<file path="config.mk">
export PLATFORM = ihp-sg13g2
export DESIGN_NAME = memc_deskew_flat
export DESIGN_NICKNAME = d
export VERILOG_FILES = /design/src/rtl/memc_deskew_if.sv /design/src/rtl/memc_deskew.sv /design/src/flat_wrapper.sv
export SDC_FILE = /design/constraint.sdc
export NUM_CORES = 2
export LEC_CHECK = 0
export BUFFER_PORTS_ARGS = -buffer_cell sg13g2_buf_2
export CORE_UTILIZATION = 50
export CTS_BUF_LIST = sg13g2_buf_8
export CTS_CLUSTER_SIZE = 5
export DETAILED_ROUTE_END_ITERATION = 12
export PLACE_DENSITY = 0.71
export SYNTH_ARGS = -nofsm -noshare
export SYNTH_HDL_FRONTEND = slang
export SYNTH_SLANG_ARGS = --single-unit
</file>
<file path="constraint.sdc">
create_clock -name clk -period 1.3 [get_ports clk]
set_input_delay 0.195 -clock clk [delete_from_list [all_inputs] [get_ports clk]]
set_output_delay 0.195 -clock clk [all_outputs]
set_load 0.02 [all_outputs]
</file>
<file path="src/rtl/memc_deskew_if.sv">
// Bus bundle between the systolic array result lanes, the host read port and memc_deskew.
// Skewed lanes, capture control, host read address/data and status flags.
interface memc_deskew_if #(
  parameter int BITS_C = 16,
  parameter int DIM    = 8
);
  // No valid/ready pair here: en is a level qualifier (a lane sample is consumed
  // on every rising edge with en=1 in CAPTURE and nothing moves while en=0),
  // and clr is a one-cycle pulse that restarts a capture and overrides en.
  logic                          en;
  logic                          clr;
  logic [DIM-1:0][BITS_C-1:0]    Cin;
  logic [$clog2(DIM)-1:0]        Crow;
  logic [DIM-1:0][BITS_C-1:0]    Cout;
  logic                          busy;
  logic                          done;

  modport master (output en, clr, Cin, Crow, input Cout, busy, done);
  modport slave  (input en, clr, Cin, Crow, output Cout, busy, done);
endinterface

</file>
<file path="src/rtl/memc_deskew.sv">
// Removes the diagonal skew from the systolic array result stream with per-lane delay
// lines, stores the aligned DIM x DIM matrix and serves registered row reads to the host.
module memc_deskew #(
  parameter int BITS_C = 16,
  parameter int DIM    = 8,
  localparam int AW    = $clog2(DIM),
  localparam int CW    = $clog2(2*DIM)
) (
  input  logic              clk,
  input  logic              rst,
  memc_deskew_if.slave      ifc,
  output logic [1:0]        dbg_state,
  output logic [CW-1:0]     dbg_cyc
);

  typedef enum logic [1:0] {
    IDLE    = 2'd0,
    CAPTURE = 2'd1,
    DONE    = 2'd2
  } state_t;

  state_t                      state, state_nxt;
  logic [CW-1:0]               cyc;
  logic                        shift, write, last;
  logic [AW-1:0]               wr_idx;
  logic [DIM-1:0][BITS_C-1:0]  aligned;
  logic [DIM-1:0][BITS_C-1:0]  buffer [DIM];

  // clr overrides en, so a restart cycle never samples or writes.
  assign shift  = (state == CAPTURE) && ifc.en && !ifc.clr;
  assign write  = shift && (cyc >= CW'(DIM-1));
  assign last   = write && (cyc == CW'(2*DIM-2));
  assign wr_idx = AW'(cyc - CW'(DIM-1));

  assign dbg_state = state;
  assign dbg_cyc   = cyc;

  always_ff @(posedge clk) begin
    if (rst) state <= IDLE;
    else     state <= state_nxt;
  end

  always_comb begin
    state_nxt = state;
    if (ifc.clr) begin
      state_nxt = CAPTURE;
    end else begin
      case (state)
        CAPTURE: if (last) state_nxt = DONE;
        default: state_nxt = state;
      endcase
    end
  end

  always_comb begin
    ifc.busy = (state == CAPTURE);
    ifc.done = (state == DONE);
  end

  always_ff @(posedge clk) begin
    if (rst || ifc.clr) cyc <= '0;
    else if (shift)     cyc <= cyc + CW'(1);
  end

  // Lane i waits DIM-1-i enabled cycles so every element of a row lines up with lane DIM-1.
  for (genvar i = 0; i < DIM; i++) begin : g_lane
    localparam int D = DIM - 1 - i;
    if (D == 0) begin : g_wire
      assign aligned[i] = ifc.Cin[i];
    end else begin : g_dly
      logic [BITS_C-1:0] sr [D];
      always_ff @(posedge clk) begin
        if (rst || ifc.clr) begin
          for (int k = 0; k < D; k++) sr[k] <= '0;
        end else if (shift) begin
          sr[0] <= ifc.Cin[i];
          for (int k = 1; k < D; k++) sr[k] <= sr[k-1];
        end
      end
      assign aligned[i] = sr[D-1];
    end
  end

  // Same-cycle read of the row being written returns the previous contents.
  always_ff @(posedge clk) begin
    if (rst) begin
      for (int r = 0; r < DIM; r++) buffer[r] <= '0;
      ifc.Cout <= '0;
    end else begin
      if (write) buffer[wr_idx] <= aligned;
      ifc.Cout <= buffer[ifc.Crow];
    end
  end

endmodule

</file>
<file path="src/flat_wrapper.sv">
// flat-port wrapper written by rule: the top's interface ports become plain ports
module memc_deskew_flat 
#(
  parameter int BITS_C = 16,
  parameter int DIM    = 8,
  localparam int AW    = $clog2(DIM),
  localparam int CW    = $clog2(2*DIM)
)
  (clk, rst, dbg_state, dbg_cyc, ifc_en, ifc_clr, ifc_Cin, ifc_Crow, ifc_Cout, ifc_busy, ifc_done);
  memc_deskew_if #(.BITS_C(BITS_C), .DIM(DIM)) ifc_i ();
  input  logic clk;
  input  logic rst;
  output logic [1:0] dbg_state;
  output logic [CW-1:0] dbg_cyc;
  input wire logic [$bits(ifc_i.en)-1:0] ifc_en;
  input wire logic [$bits(ifc_i.clr)-1:0] ifc_clr;
  input wire logic [$bits(ifc_i.Cin)-1:0] ifc_Cin;
  input wire logic [$bits(ifc_i.Crow)-1:0] ifc_Crow;
  output wire logic [$bits(ifc_i.Cout)-1:0] ifc_Cout;
  output wire logic [$bits(ifc_i.busy)-1:0] ifc_busy;
  output wire logic [$bits(ifc_i.done)-1:0] ifc_done;
  assign ifc_i.en = ifc_en;
  assign ifc_i.clr = ifc_clr;
  assign ifc_i.Cin = ifc_Cin;
  assign ifc_i.Crow = ifc_Crow;
  assign ifc_Cout = ifc_i.Cout;
  assign ifc_busy = ifc_i.busy;
  assign ifc_done = ifc_i.done;
  memc_deskew #(.BITS_C(BITS_C), .DIM(DIM)) u_core (.clk(clk), .rst(rst), .ifc(ifc_i), .dbg_state(dbg_state), .dbg_cyc(dbg_cyc));
endmodule
</file>
==> reports/results.txt <==
Worst EP required: 1.67 ns
CP bufs+invs: 6
CTS tree: built
hpwl dp: 187000 microns
WP depth: 10
CP peak stage delay: 0.18 ns
arrival time at the worst endpoint: 1.70 ns
final wirelength: 255000 microns
largest net degree at the start of global routing: 17
grt ovf: 0
CP max stage cell: dfrbpq_1
Routability Congestion: 0.474
Synth top area share: 57.4%
Via Count: 49.8k
period utilization: 102%
Synth Warn #: 2
initial drt markers: 2102
Clk Latency, worst-skew pair: 0.51 ns
Fmax: 0.752 GHz
Avg WL per Cell: 28.3 microns
Non-Filler Instances: 9017
Site Rows: 138
cell area after placement: 156000 sq um
status: finished with violations
routed wl Metal3: 111000 microns
top post-synthesis cells by area: dfrbpq_1 57%, mux2_1 10%, mux4_1 7.1%
most common cell after layout, fill and taps aside: tiehi
cts bufs inserted: 403
post-synthesis instance total: 6108
unique cell type count in the Yosys netlist: 29
vias in the first global route: 53.2k
final hold vios: 0
Hold Path Class: primary input to register
CORE AREA: 273000 sq um
Crit Reg-Reg Endpoint: u_core.buffer[0][41]$_SDFFCE_PN0P_
Nets: 9144
max-slew violations: 0
WL Metal4: 4880 microns
crit path from: u_core.dbg_state[1]$_SDFFE_PP0P_
hold depth: 4
share of post-route cells with drive strength above 1: 17.9%
CP top delay family: buffers and inverters
post-DR vias/cell: 5.52
GRT Total Usage: 10.3%
initial antenna violation count: 2
H-tree depth: 6
max-cap violations: 0
final setup margin: -0.0292 ns
startpoint of the worst hold path: rst
Reg2Reg Launch Point: u_core.dbg_state[1]$_SDFFE_PP0P_
max-fanout violation count: 1
num ports: 271
commonest cells after routing, fill and taps aside: 1606 x tiehi, 1602 x dfrbpq_1, 770 x nor2b_1, 768 x mux2_1, 676 x buf_8
Sum Neg Setup Slack: -0.440 ns
full die area: 312000 sq um
CP Capture Type: register
Initial Util: 50.2%
die width: 559 microns
kind of critical path: register to register
crit-path max FO: 8
Clock Pin Slew Worst Setup and Hold Paths: 0.03 ns
wl on Metal2: 139000 microns
pre-CTS setup slack: -0.253 ns
Peak supply drop: 25.3 mV
FF+latch count, synth: 1606
flop2flop setup slack: -0.03 ns
# setup viols final: 43
Die Y: 559 microns
Worst-Margin Slew: 0.326 ns
Syn Area/Cell: 22.4 sq um
IO buf count: 270
Final Instance Area: 172000 sq um
DRC errors left: 0
clock sinks: 1606
tap cells: 0
unrepaired setup endpoints after global routing: yes
Worst Setup Start Kind: register
cells along the critical path: nand3b_1 > buf_8 > nor4_2 > buf_8 > buf_2 > buf_8 > buf_8 > buf_8 > nand2_2 > a21oi_2
clock period minus worst slack: 1.33 ns
skew final: 0.0147 ns
Pleak: 7650 nW
Seq/Total Area, Yosys: 57.4%
Endpoint, Worst Hold: u_core.dbg_cyc[2]$_SDFFE_PP0P_
Yosys top cell by area: dfrbpq_1
dpl cells: 8398
first-pass GRT wire length: 386000 microns
Root Driver: buf_8
Synth-to-Final Area Change: 25.5%
R2R cell count: 10
Critical Path Most Common Cell: buf_8
Clock Path Buffers: 4
Rel. slew slack: 87.0%
failing checks: fanout limit, setup timing
Pwr Density: 629 nW/um^2
Pre-antenna DRT Iters: 5
post-route ant nets: 0
Post-Syn Area: 137000 sq um
where the power goes:
part / internal, mW / switching [mW] / total [mW]
clock: 23.1 / 14.2 / 37.4
sequential: 67.0 / 0.0258 / 67.0
combinational: 1.97 / 1.88 / 3.85
total: 92.1 / 16.1 / 108
Yosys cell counts (all sizes together):
cell type,n
dfrbpq,1606
nor2,10
nand2,645
nand2b,129
mux2,768
nor2b,770
a21oi,258
tiehi,1
nand4,1
nand3b,1
xnor2,4
nor3,5
inv,453
a22oi,448
o21ai,129
mux4,256
and2,1
buf,617
nor4,4
or2,1
or4,1
worst max path at each step:
stage | endpoint | slack, ns
after floorplan | u_core.buffer[0][100]$_SDFFCE_PN0P_ | 0.03
after global placement | u_core.buffer[6][92]$_SDFFCE_PN0P_ | -0.20
after detailed placement | u_core.g_lane[3].g_dly.sr[1][12]$_SDFFCE_PN0P_ | -0.25
after CTS | u_core.buffer[7][106]$_SDFFCE_PN0P_ | -0.05
after global routing | u_core.buffer[0][7]$_SDFFCE_PN0P_ | -0.12
final | u_core.buffer[0][41]$_SDFFCE_PN0P_ | -0.03
flip-flops by register name, indices dropped and copies added, names as in the netlist:
register	cells
u_core.buffer	1024
u_core.dbg_cyc	4
u_core.dbg_state	2
u_core.g_lane.g_dly.sr	448
u_core.ifc.Cout	128
area by class of cell:
class                           instances  area [sq um]
Multi-Input combinational cell       3431         46400
Clock inverter                          1          5.44
Timing Repair Buffer                 1508         23100
Antenna cell                            2          10.9
Tie cell                             1606         11700
Clock buffer                          410          9670
Inverter                              453          2470
Fill cell                           12700        101000
Sequential cell                      1606         78700
layer usage:
metal	track usage (%)	share of wire, %	vias up
Metal5	0	0.011	-
Metal4	0.182	1.9	4
Metal3	16.8	44	626
Metal2	24.8	54	22600
Metal1	-	-	26600
kinds of logic (layout without fill, tap and decap cells):
group	count (synthesis)	after routing	share of synthesized area [%]
buffers and inverters	1070	2372	9.11
flip-flops	1606	1606	57.4
AO/OA/AOI/OAI	835	835	6.35
multiplexers	1024	1024	17.3
other	1	1608	0.00530
XOR/XNOR	4	4	0.0424
AND/OR/NAND/NOR	1568	1568	9.80
through the flow:
stage / power [mW] / util [%] / hold WS (ns)
after global routing: 111 / 63.0 / 0.0674
after global placement: 71.0 / 57.2 / 0.283
final: 108 / 63.0 / 0.191
after CTS: 108 / 62.0 / 0.0614
after floorplan: 69.9 / - / 0.272
after detailed placement: 71.0 / 57.2 / 0.288
tightest hold or removal path, stage by stage:
cell	delay (ns)
buf_2	0.09
or2_1	0.16
buf_1	0.16
nor2_1	0.06
timing repair:
| item | in CTS | in global routing |
|---|---|---|
| endpoints found under the hold margin | 244 | 1 |
| endpoints found under the setup margin | 422 | 1100 |
| hold buffers | 131 | 1 |
| pin swaps | 12 | 98 |
| resized for setup | 114 | 276 |
| setup buffers | 20 | 57 |
No activity file was read; power rests on OpenSTA's default activity.
